==> src/rtl/tl_arb_pkg.sv <==
// Shared TileLink channel-A definitions for the A-channel arbiter.
// Holds the opcode values and the per-message beat-count helpers.
package tl_arb_pkg;

    localparam logic [2:0] PutFullData    = 3'd0;
    localparam logic [2:0] PutPartialData = 3'd1;
    localparam logic [2:0] ArithmeticData = 3'd2;
    localparam logic [2:0] LogicalData    = 3'd3;
    localparam logic [2:0] Get            = 3'd4;
    localparam logic [2:0] Hint           = 3'd5;
    localparam logic [2:0] AcquireBlock   = 3'd6;
    localparam logic [2:0] AcquirePerm    = 3'd7;

    function automatic logic has_data(input logic [2:0] opcode);
        return opcode <= LogicalData;
    endfunction

    // Messages no larger than one beat still take one beat.
    function automatic int unsigned num_beats(input logic [2:0] opcode,
                                              input int unsigned size,
                                              input int unsigned beat_bytes);
        int unsigned bytes;
        if (!has_data(opcode)) return 1;
        bytes = 32'd1 << size;
        return (bytes > beat_bytes) ? bytes / beat_bytes : 1;
    endfunction

endpackage

==> src/rtl/tl_rr_picker.sv <==
// Round-robin picker: first asserted valid after ptr_i, searching upward with wrap.
// Returns index 0 and an all-zero one-hot when nothing is valid.
module tl_rr_picker #(
    parameter  int NUM_REQ = 2,
    localparam int IDX_W   = $clog2(NUM_REQ)
) (
    input  logic [NUM_REQ-1:0] valid_i,
    input  logic [IDX_W-1:0]   ptr_i,
    output logic [NUM_REQ-1:0] grant_oh_o,
    output logic [IDX_W-1:0]   grant_idx_o
);

    logic [IDX_W-1:0] cand;

    // Walk from farthest to nearest so the nearest valid candidate wins.
    always_comb begin
        grant_idx_o = '0;
        cand        = '0;
        for (int i = NUM_REQ; i >= 1; i--) begin
            cand = IDX_W'((int'(ptr_i) + i) % NUM_REQ);
            if (valid_i[cand]) grant_idx_o = cand;
        end
        grant_oh_o = '0;
        if (|valid_i) grant_oh_o[grant_idx_o] = 1'b1;
    end

endmodule

==> src/rtl/tl_a_arbiter.sv <==
// Round-robin TileLink channel-A arbiter with grant lock across stalls and bursts.
// Define TL_ARB_CHECK_EN to build the sticky upstream protocol checker (protocol_err).
module tl_a_arbiter
    import tl_arb_pkg::*;
#(
    parameter  int NUM_REQ    = 2,
    parameter  int ADDR_W     = 36,
    parameter  int DATA_W     = 256,
    parameter  int SRC_W      = 7,
    parameter  int SIZE_W     = 3,
    localparam int BEAT_BYTES = DATA_W / 8,
    localparam int IDX_W      = $clog2(NUM_REQ)
) (
    input  logic                         clock,
    input  logic                         reset_n,
    input  logic [NUM_REQ-1:0]           in_valid,
    output logic [NUM_REQ-1:0]           in_ready,
    input  logic [3*NUM_REQ-1:0]         in_opcode,
    input  logic [3*NUM_REQ-1:0]         in_param,
    input  logic [SIZE_W*NUM_REQ-1:0]    in_size,
    input  logic [SRC_W*NUM_REQ-1:0]     in_source,
    input  logic [ADDR_W*NUM_REQ-1:0]    in_address,
    input  logic [BEAT_BYTES*NUM_REQ-1:0] in_mask,
    input  logic [DATA_W*NUM_REQ-1:0]    in_data,
    output logic                         out_valid,
    input  logic                         out_ready,
    output logic [2:0]                   out_opcode,
    output logic [2:0]                   out_param,
    output logic [SIZE_W-1:0]            out_size,
    output logic [SRC_W+IDX_W-1:0]       out_source,
    output logic [ADDR_W-1:0]            out_address,
    output logic [BEAT_BYTES-1:0]        out_mask,
    output logic [DATA_W-1:0]            out_data,
    output logic                         busy,
    output logic                         protocol_err
);

    localparam int MAX_BEATS = int'(num_beats(PutFullData, (1 << SIZE_W) - 1, BEAT_BYTES));
    localparam int CNT_W     = $clog2(MAX_BEATS) + 1;

    logic             locked_q, locked_d;
    logic [IDX_W-1:0] lock_idx_q, lock_idx_d;
    logic [IDX_W-1:0] rr_ptr_q, rr_ptr_d;
    logic [CNT_W-1:0] beats_left_q, beats_left_d;

    logic [NUM_REQ-1:0] pick_oh, grant_oh;
    logic [IDX_W-1:0]   pick_idx, grant_idx;
    logic [CNT_W-1:0]   cur_beats;
    logic               fire;
    int                 gsel;

    tl_rr_picker #(.NUM_REQ(NUM_REQ)) u_picker (
        .valid_i     (in_valid),
        .ptr_i       (rr_ptr_q),
        .grant_oh_o  (pick_oh),
        .grant_idx_o (pick_idx)
    );

    assign grant_idx = locked_q ? lock_idx_q : pick_idx;
    assign grant_oh  = locked_q ? (NUM_REQ'(1) << lock_idx_q) : pick_oh;
    assign gsel      = int'(grant_idx);

    assign out_valid   = locked_q ? in_valid[lock_idx_q] : |in_valid;
    assign in_ready    = out_ready ? grant_oh : '0;
    assign out_opcode  = in_opcode[gsel*3 +: 3];
    assign out_param   = in_param[gsel*3 +: 3];
    assign out_size    = in_size[gsel*SIZE_W +: SIZE_W];
    assign out_source  = {grant_idx, in_source[gsel*SRC_W +: SRC_W]};
    assign out_address = in_address[gsel*ADDR_W +: ADDR_W];
    assign out_mask    = in_mask[gsel*BEAT_BYTES +: BEAT_BYTES];
    assign out_data    = in_data[gsel*DATA_W +: DATA_W];
    assign busy        = locked_q;

    assign fire      = out_valid & out_ready;
    assign cur_beats = CNT_W'(num_beats(out_opcode, 32'(out_size), BEAT_BYTES));

    always_ff @(posedge clock or negedge reset_n) begin
        if (!reset_n) begin
            locked_q     <= 1'b0;
            lock_idx_q   <= '0;
            rr_ptr_q     <= IDX_W'(NUM_REQ - 1);
            beats_left_q <= '0;
        end else begin
            locked_q     <= locked_d;
            lock_idx_q   <= lock_idx_d;
            rr_ptr_q     <= rr_ptr_d;
            beats_left_q <= beats_left_d;
        end
    end

    // A stalled first beat locks with the full count; a fired first beat locks with one fewer.
    always_comb begin
        locked_d     = locked_q;
        lock_idx_d   = lock_idx_q;
        rr_ptr_d     = rr_ptr_q;
        beats_left_d = beats_left_q;
        if (!locked_q) begin
            if (out_valid && !out_ready) begin
                locked_d     = 1'b1;
                lock_idx_d   = grant_idx;
                beats_left_d = cur_beats;
            end else if (fire) begin
                if (cur_beats == CNT_W'(1)) begin
                    rr_ptr_d = grant_idx;
                end else begin
                    locked_d     = 1'b1;
                    lock_idx_d   = grant_idx;
                    beats_left_d = cur_beats - CNT_W'(1);
                end
            end
        end else if (fire) begin
            beats_left_d = beats_left_q - CNT_W'(1);
            if (beats_left_q == CNT_W'(1)) begin
                locked_d = 1'b0;
                rr_ptr_d = lock_idx_q;
            end
        end
    end

`ifdef TL_ARB_CHECK_EN
    logic                   err_q, prev_vld_q, violation;
    logic [2:0]             prev_op_q, prev_param_q, first_op_q;
    logic [SIZE_W-1:0]      prev_size_q, first_size_q;
    logic [SRC_W+IDX_W-1:0] prev_src_q, first_src_q;
    logic [ADDR_W-1:0]      prev_addr_q;

    always_comb begin
        violation = 1'b0;
        if (locked_q) begin
            if (!in_valid[lock_idx_q]) violation = 1'b1;
            if (out_valid && !out_ready && prev_vld_q &&
                ({out_opcode, out_param, out_size, out_source, out_address} !=
                 {prev_op_q, prev_param_q, prev_size_q, prev_src_q, prev_addr_q}))
                violation = 1'b1;
            if (out_valid && ({out_opcode, out_size, out_source} !=
                              {first_op_q, first_size_q, first_src_q}))
                violation = 1'b1;
        end
    end

    // First-beat header is captured on every unlocked cycle; the lock freezes it.
    always_ff @(posedge clock or negedge reset_n) begin
        if (!reset_n) begin
            err_q        <= 1'b0;
            prev_vld_q   <= 1'b0;
            prev_op_q    <= '0;
            prev_param_q <= '0;
            prev_size_q  <= '0;
            prev_src_q   <= '0;
            prev_addr_q  <= '0;
            first_op_q   <= '0;
            first_size_q <= '0;
            first_src_q  <= '0;
        end else begin
            err_q        <= err_q | violation;
            prev_vld_q   <= out_valid;
            prev_op_q    <= out_opcode;
            prev_param_q <= out_param;
            prev_size_q  <= out_size;
            prev_src_q   <= out_source;
            prev_addr_q  <= out_address;
            if (!locked_q) begin
                first_op_q   <= out_opcode;
                first_size_q <= out_size;
                first_src_q  <= out_source;
            end
        end
    end

    assign protocol_err = err_q;
`else
    assign protocol_err = 1'b0;
`endif

endmodule

==> config.mk <==
export PLATFORM = asap7
export DESIGN_NAME = tl_a_arbiter
export DESIGN_NICKNAME = d
export VERILOG_FILES = /design/src/rtl/tl_arb_pkg.sv /design/src/rtl/tl_rr_picker.sv /design/src/rtl/tl_a_arbiter.sv
export SDC_FILE = /design/constraint.sdc
export NUM_CORES = 1
export LEC_CHECK = 0
export BUFFER_PORTS_ARGS = -buffer_cell BUFx2_ASAP7_75t_R
export CAP_MARGIN = 15
export CORE_AREA = 1 1 34.2 34.4
export CORNER = BC
export CTS_BUF_LIST = BUFx8_ASAP7_75t_R
export CTS_CLUSTER_SIZE = 25
export DETAILED_ROUTE_END_ITERATION = 10
export DIE_AREA = 0 0 35.2 35.4
export PLACE_DENSITY = 0.41
export SYNTH_ARGS = -nofsm -noshare
export SYNTH_HDL_FRONTEND = slang
export SYNTH_SLANG_ARGS = --single-unit
==> constraint.sdc <==
# times in ps, capacitances in fF
create_clock -name clock -period 250 [get_ports clock]
set_clock_uncertainty 5 [all_clocks]
set_input_delay 25 -clock clock [delete_from_list [all_inputs] [get_ports clock]]
set_output_delay 25 -clock clock [all_outputs]
set_load 10 [all_outputs]
---- Yosys cells after proc, flatten, opt, wreduce, memory -nomap -nowiden ----
Index checks and enable logic that the tools add are counted.
word-level totals
  word-level logic and storage cells ...... 82
  bits of input ports ..................... 685
  flip-flop bits (word level) ............. 6
  output and inout bits ................... 346
cells by class
  multiplexer cells ....................... 37
  eq/ne operators ......................... 7
  bitwise operators ....................... 2
  reductions and logical operators ........ 9
  $add $sub $neg .......................... 4
  $lt $le $gt $ge ......................... 7
  shift operators ......................... 9
  multiply operators ...................... 3
operator list
  kind                                                                               count
  512-bit by 10-bit variable part select with 256-bit output                         1
  72-bit by 8-bit variable part select with 36-bit output                            1
  6-bit by 32-bit variable part select with 3-bit output                             2
  64-bit by 7-bit variable part select with 32-bit output                            1
  32-bit by 6-bit greater-than comparator with 1-bit output (second input constant)  1
  1-bit by 3-bit << shifter with 32-bit output (first input constant)                1
  1-bit two-way mux                                                                  26
  3-bit two-way mux                                                                  7
  14-bit by 5-bit variable part select with 7-bit output                             1
  1-bit by 2-bit < comparator with 1-bit output (second input constant)              4
  3-bit by 1-bit == test with 1-bit output (second input constant)                   2
  2-bit two-way mux                                                                  3
  3-bit AND reduction                                                                2
  6-bit by 4-bit variable part select with 3-bit output                              1
  3-bit by 1-bit subtractor with 3-bit output (second input constant)                2
  1-bit by 4-bit multiplier with 5-bit output (second input constant)                1
  1-bit by 3-bit multiplier with 4-bit output (second input constant)                1
  2-bit by 1-bit != test with 1-bit output (second input constant)                   2
  2-bit != test (second input constant)                                              2
  4-bit AND reduction                                                                1
  2-bit nonzero test                                                                 2
  3-bit by 2-bit <= comparator with 1-bit output (second input constant)             1
  1-bit by 2-bit multiplier with 3-bit output (second input constant)                1
  3-bit != test (second input constant)                                              1
  9 further kinds                                                                    11

---- Longest topological paths before layout ----
Gate-level depths: netlist (run 1).
  depth after elaboration ................. 17
  depth in mapped cells ................... 9
  depth with buffers taken out ............ 7

---- Modules after synthesis ----
From an unflattened synthesis (run 1), not the netlist that was laid out.
second synthesis, totals
  cell total of the unflattened synthesis .. 878
  area total of the unflattened synthesis .. 78.645 sq um
modules (own cells, without submodules)
  module        cells an instance  instances  area each (sq um)  sequential area each (sq um)
  tl_a_arbiter  874                1          78.295             2.274
  tl_rr_picker  4                  1          0.350              0.000

---- Worst setup path after synthesis (run 1) ----
No wires, ideal clock.
  path type ............................... reg-to-output
  start point ............................. register locked_q (netlist: busy)
  end point ............................... output out_address[10]
  buffers on the path ..................... 3
  data required time ...................... 220.0 ps
  cell stages (with the launch flop) ...... 9
  path slack .............................. 7.2 ps
  data arrival time ....................... 212.8 ps
  path through ............................ DFFASRHQNx1 BUFx6f NOR2x1 INVx1 AND2x4 INVx4 BUFx2 BUFx3 AO21x1
between the ends
  longest elaborated chain between the ends .. 3
ends and longest elaborated chain
  what                                                     RTL line            text
  start: declaration                                       tl_a_arbiter.sv:41  logic locked_q, locked_d;
  start signal: assignment                                 tl_a_arbiter.sv:84  locked_q <= locked_d;
  1-bit two-way mux                                        tl_a_arbiter.sv:59  assign grant_idx = locked_q ? lock_idx_q : pick_idx;
  1-bit by 4-bit multiplier with 5-bit output              tl_a_arbiter.sv:69  assign out_address = in_address[gsel*ADDR_W +: ADDR_W];
  72-bit by 8-bit variable part select with 36-bit output  tl_a_arbiter.sv:69
  end: declaration                                         tl_a_arbiter.sv:31  output logic [ADDR_W-1:0] out_address,
No other way between the ends.

---- Worst setup path in the final report (run 1) ----
  start point ............................. register locked_q (netlist: busy)
  end point ............................... output out_data[65]
between the ends
  longest elaborated chain between the ends .. 2
ends and longest elaborated chain
  what                                                        RTL line            text
  1-bit two-way mux                                           tl_a_arbiter.sv:59
  512-bit by 10-bit variable part select with 256-bit output  tl_a_arbiter.sv:71  assign out_data = in_data[gsel*DATA_W +: DATA_W];
  end: declaration                                            tl_a_arbiter.sv:33  output logic [DATA_W-1:0] out_data,
No other way between the ends.

==> flow_summary.json, run 1 <==
{
  "synthesized_netlist_cell_count": 870,
  "placed_cells_incl_taps": 2176,
  "cts.htree.levels": 1,
  "die_width_um": 35.2,
  "grt_start_max_net_pins": 47,
  "clock_sinks": 6,
  "dp.final_hpwl_mm": 10.2,
  "combPwrFrac_pct": 98.6,
  "multi_input_comb_area_um2": 66.4,
  "tritoncts.num_buffers": 3,
  "count_of_fill_cells_added_during_filler_insertion": 4998,
  "m3RoutedLength_mm": 4.64,
  "r2r_setup_slack_ps": 2,
  "intPower_uw": 4180,
  "grt_use_total_pct": 10.1,
  "final_nets": 2587,
  "hold_viol": 0,
  "critical_path_launch_point_type": "flip-flop",
  "diodes": 0,
  "gr-total-overflow": 0,
  "row_count": 123,
  "vdd.ir_drop.worst_mv": 9.48,
  "path_class": "reg2out",
  "min_period_over_period_pct": 110,
  "cp-startpoint": "busy",
  "report.final.setup_viol": 342,
  "rsz0062_at_grt": "true",
  "pwr-share-seq_pct": 0.7,
  "dp_slack_ps": -8.65,
  "post_cts_clock_slew_at_the_launch_and_capture_registers_of_the_worst_setup_and_hold_paths_ps": 7,
  "floorplan.die_area_um2": 1250,
  "worst_setup_path_endpoint": "out_data[65]",
  "ctsRootBufferMaster": "BUFx8_ASAP7_75t_R",
  "initial_core_util_pct": 7.01,
  "grt_first_pass_wirelength_mm": 13.7,
  "route.m4.wl_mm": 1.96,
  "postSynth.asyncResetShare_pct": 100,
  "status": "finished, violations left",
  "r2r-start": "busy",
  "rr_worst_depth": 9,
  "min-delay-path-class": "in2async",
  "synth_top_area_cell": "AND3x1_ASAP7_75t_R",
  "slew-limit-headroom_pct": 79.9,
  "synthFlopType": "DFFASRHQNx1_ASAP7_75t_R",
  "detail_route.wl_per_cell_um": 5.15,
  "finish.utilization_pct": 16.9,
  "ys.warnings.count": 1,
  "synthToLayoutAreaGrowth_pct": 141,
  "required_time_reported_for_the_critical_path_endpoint_ps": 220,
  "cts_tree": "done",
  "final-seq-area_um2": 2.27,
  "dr.pass1.iters": 4,
  "setup.worst_path.end_class": "output pin",
  "cts.path.max_buffers": 2,
  "numPortBuffers": 1029,
  "timing.setup.tns_ps": -5788,
  "worst-endpoint-arrival_ps": 245,
  "syn_area_um2": 77.2,
  "ioPinCount": 1031,
  "flip_flop_and_latch_count_after_synthesis": 6,
  "post_synth_main_area_contributors": "AND3x1_ASAP7_75t_R (39%), AO21x1_ASAP7_75t_R (39%), BUFx2_ASAP7_75t_R (8.6%)",
  "drtAntennaViolNets": 0,
  "p_sw_share_pct": 61.8,
  "worstPathMaxFanout": 15,
  "max_freq_ghz": 3.63,
  "yosysTopAreaCellShare_pct": 39.2,
  "via_count": 16000,
  "gpl.final_weighted_congestion": 0.660,
  "power_density_nw_per_um2": 58800,
  "instances_no_fill": 2208,
  "drcViolationCount": 0,
  "first_global_vias": 14400,
  "finalMaxSlewViolations": 0,
  "chip_height_um": 35.4,
  "detail_route.vias_per_cell": 7.23,
  "post_route_cells_drive_above_1_share_pct": 64.8,
  "final_critical_path_setup_slack_ps": -25.3,
  "totalWireLength_mm": 11.4,
  "core_um2": 1100,
  "fin_crit_ps": 275,
  "worst-slew-pin-transition_ps": 64.4,
  "seq_area_frac_synth_pct": 2.95,
  "p_leak_uw": 0.133,
  "violations": "setup timing",
  "wl_m2_mm": 3.63,
  "post_synth.cell_area_avg_um2": 0.0888,
  "clk-insertion-delay-late_ps": 32,
  "maxCapViolCount": 0,
  "dr.first_iter.drc_count": 326,
  "ys_types": 32,
  "worst_r2r_endpoint": "beats_left_q[1]",
  "power.net_switching_uw": 6760,
  "power.share.clock_pct": 0.6
}
[registers in the layout (all words and copies together), names as in the netlist]
register	cells
lock_idx_q	1
rr_ptr_q	1
busy	1
beats_left_q	3
[metal layers]
layer,GRT usage [%],vias up
M4,7.81,596
M3,17.9,1876
M2,18.6,8230
M1,-,5260
M6,0.0699,2
M5,5.83,8
M7,0,-
[what timing repair did]
action                                 4_1_cts  5_1_grt
hold buffers                                 3        0
pin swaps                                   44       49
cloned                                       0       12
endpoints found under the hold margin        6        0
resized for setup                          463      306
setup buffers                                3       11
setup endpoints to repair                  343      342
[metrics by stage]
| step | instance area (um^2) | hold slack [ps] | power [uW] |
|---|---|---|---|
| after floorplan | 77.4 | -5.79 | 6630 |
| after global placement | 162 | 25.4 | 9370 |
| after detailed placement | 162 | 25.4 | 9340 |
| after CTS | 175 | 9.88 | 10300 |
| after global routing | 186 | 11.0 | 11200 |
| final | 186 | 9.71 | 10900 |
[critical path, cell delays in order, from the launching register on]
cell	delay, ps
DFFASRHQNx1_ASAP7_75t_R	47
BUFx3_ASAP7_75t_R	19
NOR2x2_ASAP7_75t_R	9
INVx3_ASAP7_75t_R	10
BUFx6f_ASAP7_75t_R	16
BUFx12f_ASAP7_75t_R	18
BUFx12f_ASAP7_75t_R	17
AND3x1_ASAP7_75t_R	21
AO21x1_ASAP7_75t_R	18
BUFx6f_ASAP7_75t_R	18
[area by class of cell]
| class | instances | area share (%) |
|---|---|---|
| Inverter | 10 | 0.345 |
| Tap cell | 308 | 4.83 |
| Multi-Input combinational cell | 736 | 35.7 |
| Timing Repair Buffer | 1137 | 57.4 |
| Tie cell | 7 | 0.165 |
| Timing Repair inverter | 1 | 0.0627 |
| Clock buffer | 3 | 0.282 |
| Sequential cell | 6 | 1.22 |
[synth_stat cells, types with 2 or more instances]
library cell	n
BUFx3_ASAP7_75t_R	23
OR2x2_ASAP7_75t_R	3
OAI21x1_ASAP7_75t_R	3
OA211x2_ASAP7_75t_R	4
AO21x1_ASAP7_75t_R	342
AOI21x1_ASAP7_75t_R	3
AND3x1_ASAP7_75t_R	346
INVx1_ASAP7_75t_R	8
OA21x2_ASAP7_75t_R	3
AND2x2_ASAP7_75t_R	6
DFFASRHQNx1_ASAP7_75t_R	6
BUFx2_ASAP7_75t_R	91
NAND2x1_ASAP7_75t_R	7
AO32x1_ASAP7_75t_R	2
NOR2x1_ASAP7_75t_R	5
AO221x1_ASAP7_75t_R	2
[cells in the final DEF, fill, tap and decap left out, types with 2 or more instances in the layout]
| cell type | instances |
|---|---|
| AND3x2_ASAP7_75t_R | 4 |
| DFFASRHQNx1_ASAP7_75t_R | 6 |
| BUFx6f_ASAP7_75t_R | 194 |
| AO21x2_ASAP7_75t_R | 63 |
| OA211x2_ASAP7_75t_R | 4 |
| AO21x1_ASAP7_75t_R | 280 |
| NAND2x1_ASAP7_75t_R | 7 |
| AOI21x1_ASAP7_75t_R | 3 |
| AO221x1_ASAP7_75t_R | 2 |
| INVx6_ASAP7_75t_R | 2 |
| AO32x1_ASAP7_75t_R | 2 |
| BUFx16f_ASAP7_75t_R | 3 |
| BUFx4f_ASAP7_75t_R | 48 |
| OA21x2_ASAP7_75t_R | 3 |
| BUFx2_ASAP7_75t_R | 763 |
| NOR2x1_ASAP7_75t_R | 4 |
| BUFx8_ASAP7_75t_R | 3 |
| OR2x2_ASAP7_75t_R | 3 |
| OAI21x1_ASAP7_75t_R | 3 |
| AND2x2_ASAP7_75t_R | 6 |
| BUFx3_ASAP7_75t_R | 101 |
| INVx1_ASAP7_75t_R | 7 |
| TIEHIx1_ASAP7_75t_R | 6 |
| AND3x1_ASAP7_75t_R | 342 |
| BUFx12f_ASAP7_75t_R | 26 |
[logic make-up (layout without fill, tap and decap cells)]
group,count (synthesis),in the layout,synth area share (%)
AOI/OAI and AO/OA,362,362,41.8
DFF,6,6,2.95
and+or+nand+nor,372,372,42.4
other,2,7,0.113
buffers and inverters,126,1151,12.3
xor gates and xnor gates,2,2,0.434
[worst min path at each step]
stage                 endpoint     from  slack [ps]
2_1_floorplan         rr_ptr_q  reset_n          -6
3_3_place_gp   beats_left_q[2]  reset_n          25
3_5_place_dp   beats_left_q[2]  reset_n          25
4_1_cts             lock_idx_q  reset_n          10
5_1_grt             lock_idx_q  reset_n          11
6_report       beats_left_q[1]  reset_n          10
[power groups by stage]
stage	sequential, uW	combinational [uW]	clock, uW
detailed placement	78.5	9260	0
global placement	78.8	9290	0
floorplan	77.1	6550	0
global route	79.6	11100	72.2
CTS	78.1	10100	70.1
finish	78.6	10800	70.4
Note: power is estimated with default switching activity, not from simulation.
==> inputs of run 2 (changes only) <==
--- a/config.mk
+++ b/config.mk
@@ -6,14 +6,17 @@
 export NUM_CORES = 1
 export LEC_CHECK = 0
 export BUFFER_PORTS_ARGS = -buffer_cell BUFx2_ASAP7_75t_R
-export CAP_MARGIN = 15
+export CAP_MARGIN = 25
+export CELL_PAD_IN_SITES_DETAIL_PLACEMENT = 2
+export CELL_PAD_IN_SITES_GLOBAL_PLACEMENT = 2
 export CORE_AREA = 1 1 34.2 34.4
 export CORNER = BC
 export CTS_BUF_LIST = BUFx8_ASAP7_75t_R
+export CTS_CLUSTER_DIAMETER = 5
 export CTS_CLUSTER_SIZE = 25
 export DETAILED_ROUTE_END_ITERATION = 10
 export DIE_AREA = 0 0 35.2 35.4
-export PLACE_DENSITY = 0.41
+export PLACE_DENSITY = 0.65
 export SYNTH_ARGS = -nofsm -noshare
 export SYNTH_HDL_FRONTEND = slang
 export SYNTH_SLANG_ARGS = --single-unit
==> flow_summary.json, run 2 (synthesis results as in run 1) <==
{
  "largest_reg_flops": 3,
  "p_sw_share_pct": 62.1,
  "status": "finished, violations left",
  "critical_path_launch_point_type": "flip-flop",
  "combPwrFrac_pct": 98.6,
  "wl_m2_mm": 3.91,
  "row_count": 123,
  "power.net_switching_uw": 6790,
  "maxCapViolCount": 0,
  "grt_use_total_pct": 10.6,
  "power.share.clock_pct": 0.6,
  "clk-insertion-delay-late_ps": 31,
  "initial_core_util_pct": 7.01,
  "finalMaxSlewViolations": 0,
  "rsz0062_at_grt": "true",
  "critical-path-top-cell-by-count": "BUFx6f_ASAP7_75t_R",
  "synthToLayoutAreaGrowth_pct": 144,
  "report.final.setup_viol": 344,
  "detailed_place.area_um2": 160,
  "layout.cell_area.non_filler_um2": 189,
  "cts.path.max_buffers": 2,
  "r2r_setup_slack_ps": -9,
  "post_route_cells_drive_above_1_share_pct": 64.9,
  "tritoncts.num_buffers": 3,
  "r2r-start": "busy",
  "rr_worst_depth": 10,
  "required_time_reported_for_the_critical_path_endpoint_ps": 220,
  "core_um2": 1100,
  "violations": "setup timing",
  "post_cts_clock_slew_at_the_launch_and_capture_registers_of_the_worst_setup_and_hold_paths_ps": 7,
  "vdd.ir_drop.worst_mv": 7.36,
  "totalWireLength_mm": 11.7,
  "setup.worst_path.end_class": "output pin",
  "ctsRootBufferMaster": "BUFx8_ASAP7_75t_R",
  "detail_route.wl_per_cell_um": 5.28,
  "final_nets": 2597,
  "final_critical_path_setup_slack_ps": -30.8,
  "layout.cells.most_common_list": "BUFx2_ASAP7_75t_R (814), AND3x1_ASAP7_75t_R (325), AO21x1_ASAP7_75t_R (299)",
  "cts_tree": "done",
  "worst_r2r_endpoint": "beats_left_q[2]",
  "gpl.final_weighted_congestion": 0.662,
  "route.m4.wl_mm": 1.93,
  "die_width_um": 35.2,
  "drtAntennaViolNets": 0,
  "slew-limit-headroom_pct": 79.1,
  "fin_crit_ps": 281,
  "drcViolationCount": 0,
  "slowest_stage": "DFFASRHQNx1_ASAP7_75t_R",
  "dp.final_hpwl_mm": 10.1,
  "via_count": 16100,
  "m3RoutedLength_mm": 4.64,
  "gr-total-overflow": 0,
  "clock_sinks": 6,
  "largest_register": "beats_left_q",
  "max_freq_ghz": 3.56,
  "diodes": 0,
  "placed_cells_incl_taps": 2153,
  "worst-slew-pin-transition_ps": 66.8,
  "dr.pass1.iters": 4,
  "critical-path-max-stage-delay_ps": 48,
  "grt_start_max_net_pins": 43,
  "hold_viol": 0,
  "numPortBuffers": 1029,
  "min-delay-path-class": "in2async",
  "intPower_uw": 4140,
  "grt_first_pass_wirelength_mm": 14.4,
  "p_leak_uw": 0.141,
  "instances_no_fill": 2218,
  "first_global_vias": 15000,
  "cts.htree.levels": 1,
  "min_period_over_period_pct": 112,
  "floorplan.die_area_um2": 1250,
  "path_class": "reg2out",
  "cp_cell_sequence": "NAND2x2 > AO21x2 > BUFx6f > BUFx6f > AND3x1 > AO21x1 > BUFx2",
  "worst_setup_path_endpoint": "out_data[131]",
  "pwr-share-seq_pct": 0.7,
  "worstPathMaxFanout": 30,
  "mostFrequentLayoutCell": "BUFx2_ASAP7_75t_R",
  "ioPinCount": 1031,
  "dr.first_iter.drc_count": 314,
  "detail_route.vias_per_cell": 7.26,
  "worst-endpoint-arrival_ps": 251,
  "chip_height_um": 35.4,
  "cp-startpoint": "busy",
  "power_density_nw_per_um2": 57900
}
[run 2: cell types whose count changed in the layout (fill, tap and decap cells not counted), sizes merged]
cell / change
BUF: +10
[run 2: repair_timing]
action                     in CTS  in global routing
pin swaps                      51                 30
hold buffers                    3                  0
setup buffers                  19                  9
hold endpoints to repair        6                  0
setup endpoints to repair     343                345
gates cloned                   28                  6
resized for setup             603                112
[run 2: worst min-delay path by stage]
stage	slack [ps]	from	depth (start not counted)	end
floorplan	-6	reset_n	0	rr_ptr_q
global placement	25	reset_n	1	rr_ptr_q
detailed placement	25	reset_n	1	rr_ptr_q
CTS	7	reset_n	3	rr_ptr_q
global route	8	reset_n	3	rr_ptr_q
finish	8	reset_n	3	rr_ptr_q
[run 2: layout make-up]
class | count | area, um^2
clock buffer | 3 | 0.525
fill | 5591 | 912
inverter | 10 | 0.642
multi-input combinational | 736 | 67.1
sequential | 6 | 2.27
tap | 308 | 8.98
tie | 7 | 0.306
timing repair buffer | 1147 | 109
timing repair inverter | 1 | 0.117
[run 2: routing by layer]
metal | vias to the layer above | part of all wire (%) | track usage (%)
M5 | 6 | 10 | 6.49
M6 | 0 | 0 | 0
M4 | 597 | 17 | 8.06
M7 | - | 0 | 0
M3 | 1812 | 40 | 18.2
M2 | 8401 | 33 | 20.0
M1 | 5279 | - | -
[run 2: metrics by stage]
step,power [uW],hold WS (ps),setup WS [ps],utilization [%],setup TNS (ps)
final,10900,8.26,-30.8,17.1,-7512
after floorplan,6630,-5.79,7.18,-,0
after global routing,11200,8.39,-38.7,17.1,-11105
after detailed placement,9200,24.6,-12.3,14.5,-637
after CTS,10800,7.45,-31.5,16.7,-7669
after global placement,9230,24.6,-8.44,14.5,-429
[run 2: power groups by stage]
stage          Clock [uW]  Sequential (uW)  Combinational (uW)
2_1_floorplan           0             77.1                6550
3_3_place_gp            0             78.7                9150
3_5_place_dp            0             78.2                9120
4_1_cts              69.2             78.9               10700
5_1_grt              71.8             80.3               11100
6_report             69.2             79.3               10800
[run 2: critical path, delay by kind of cell, from the launching register on]
family | cells | cell delay (ps)
DFF | 1 | 48
buffers and inverters | 3 | 73
AOI/OAI and AO/OA | 2 | 47
and+or+nand+nor | 2 | 33
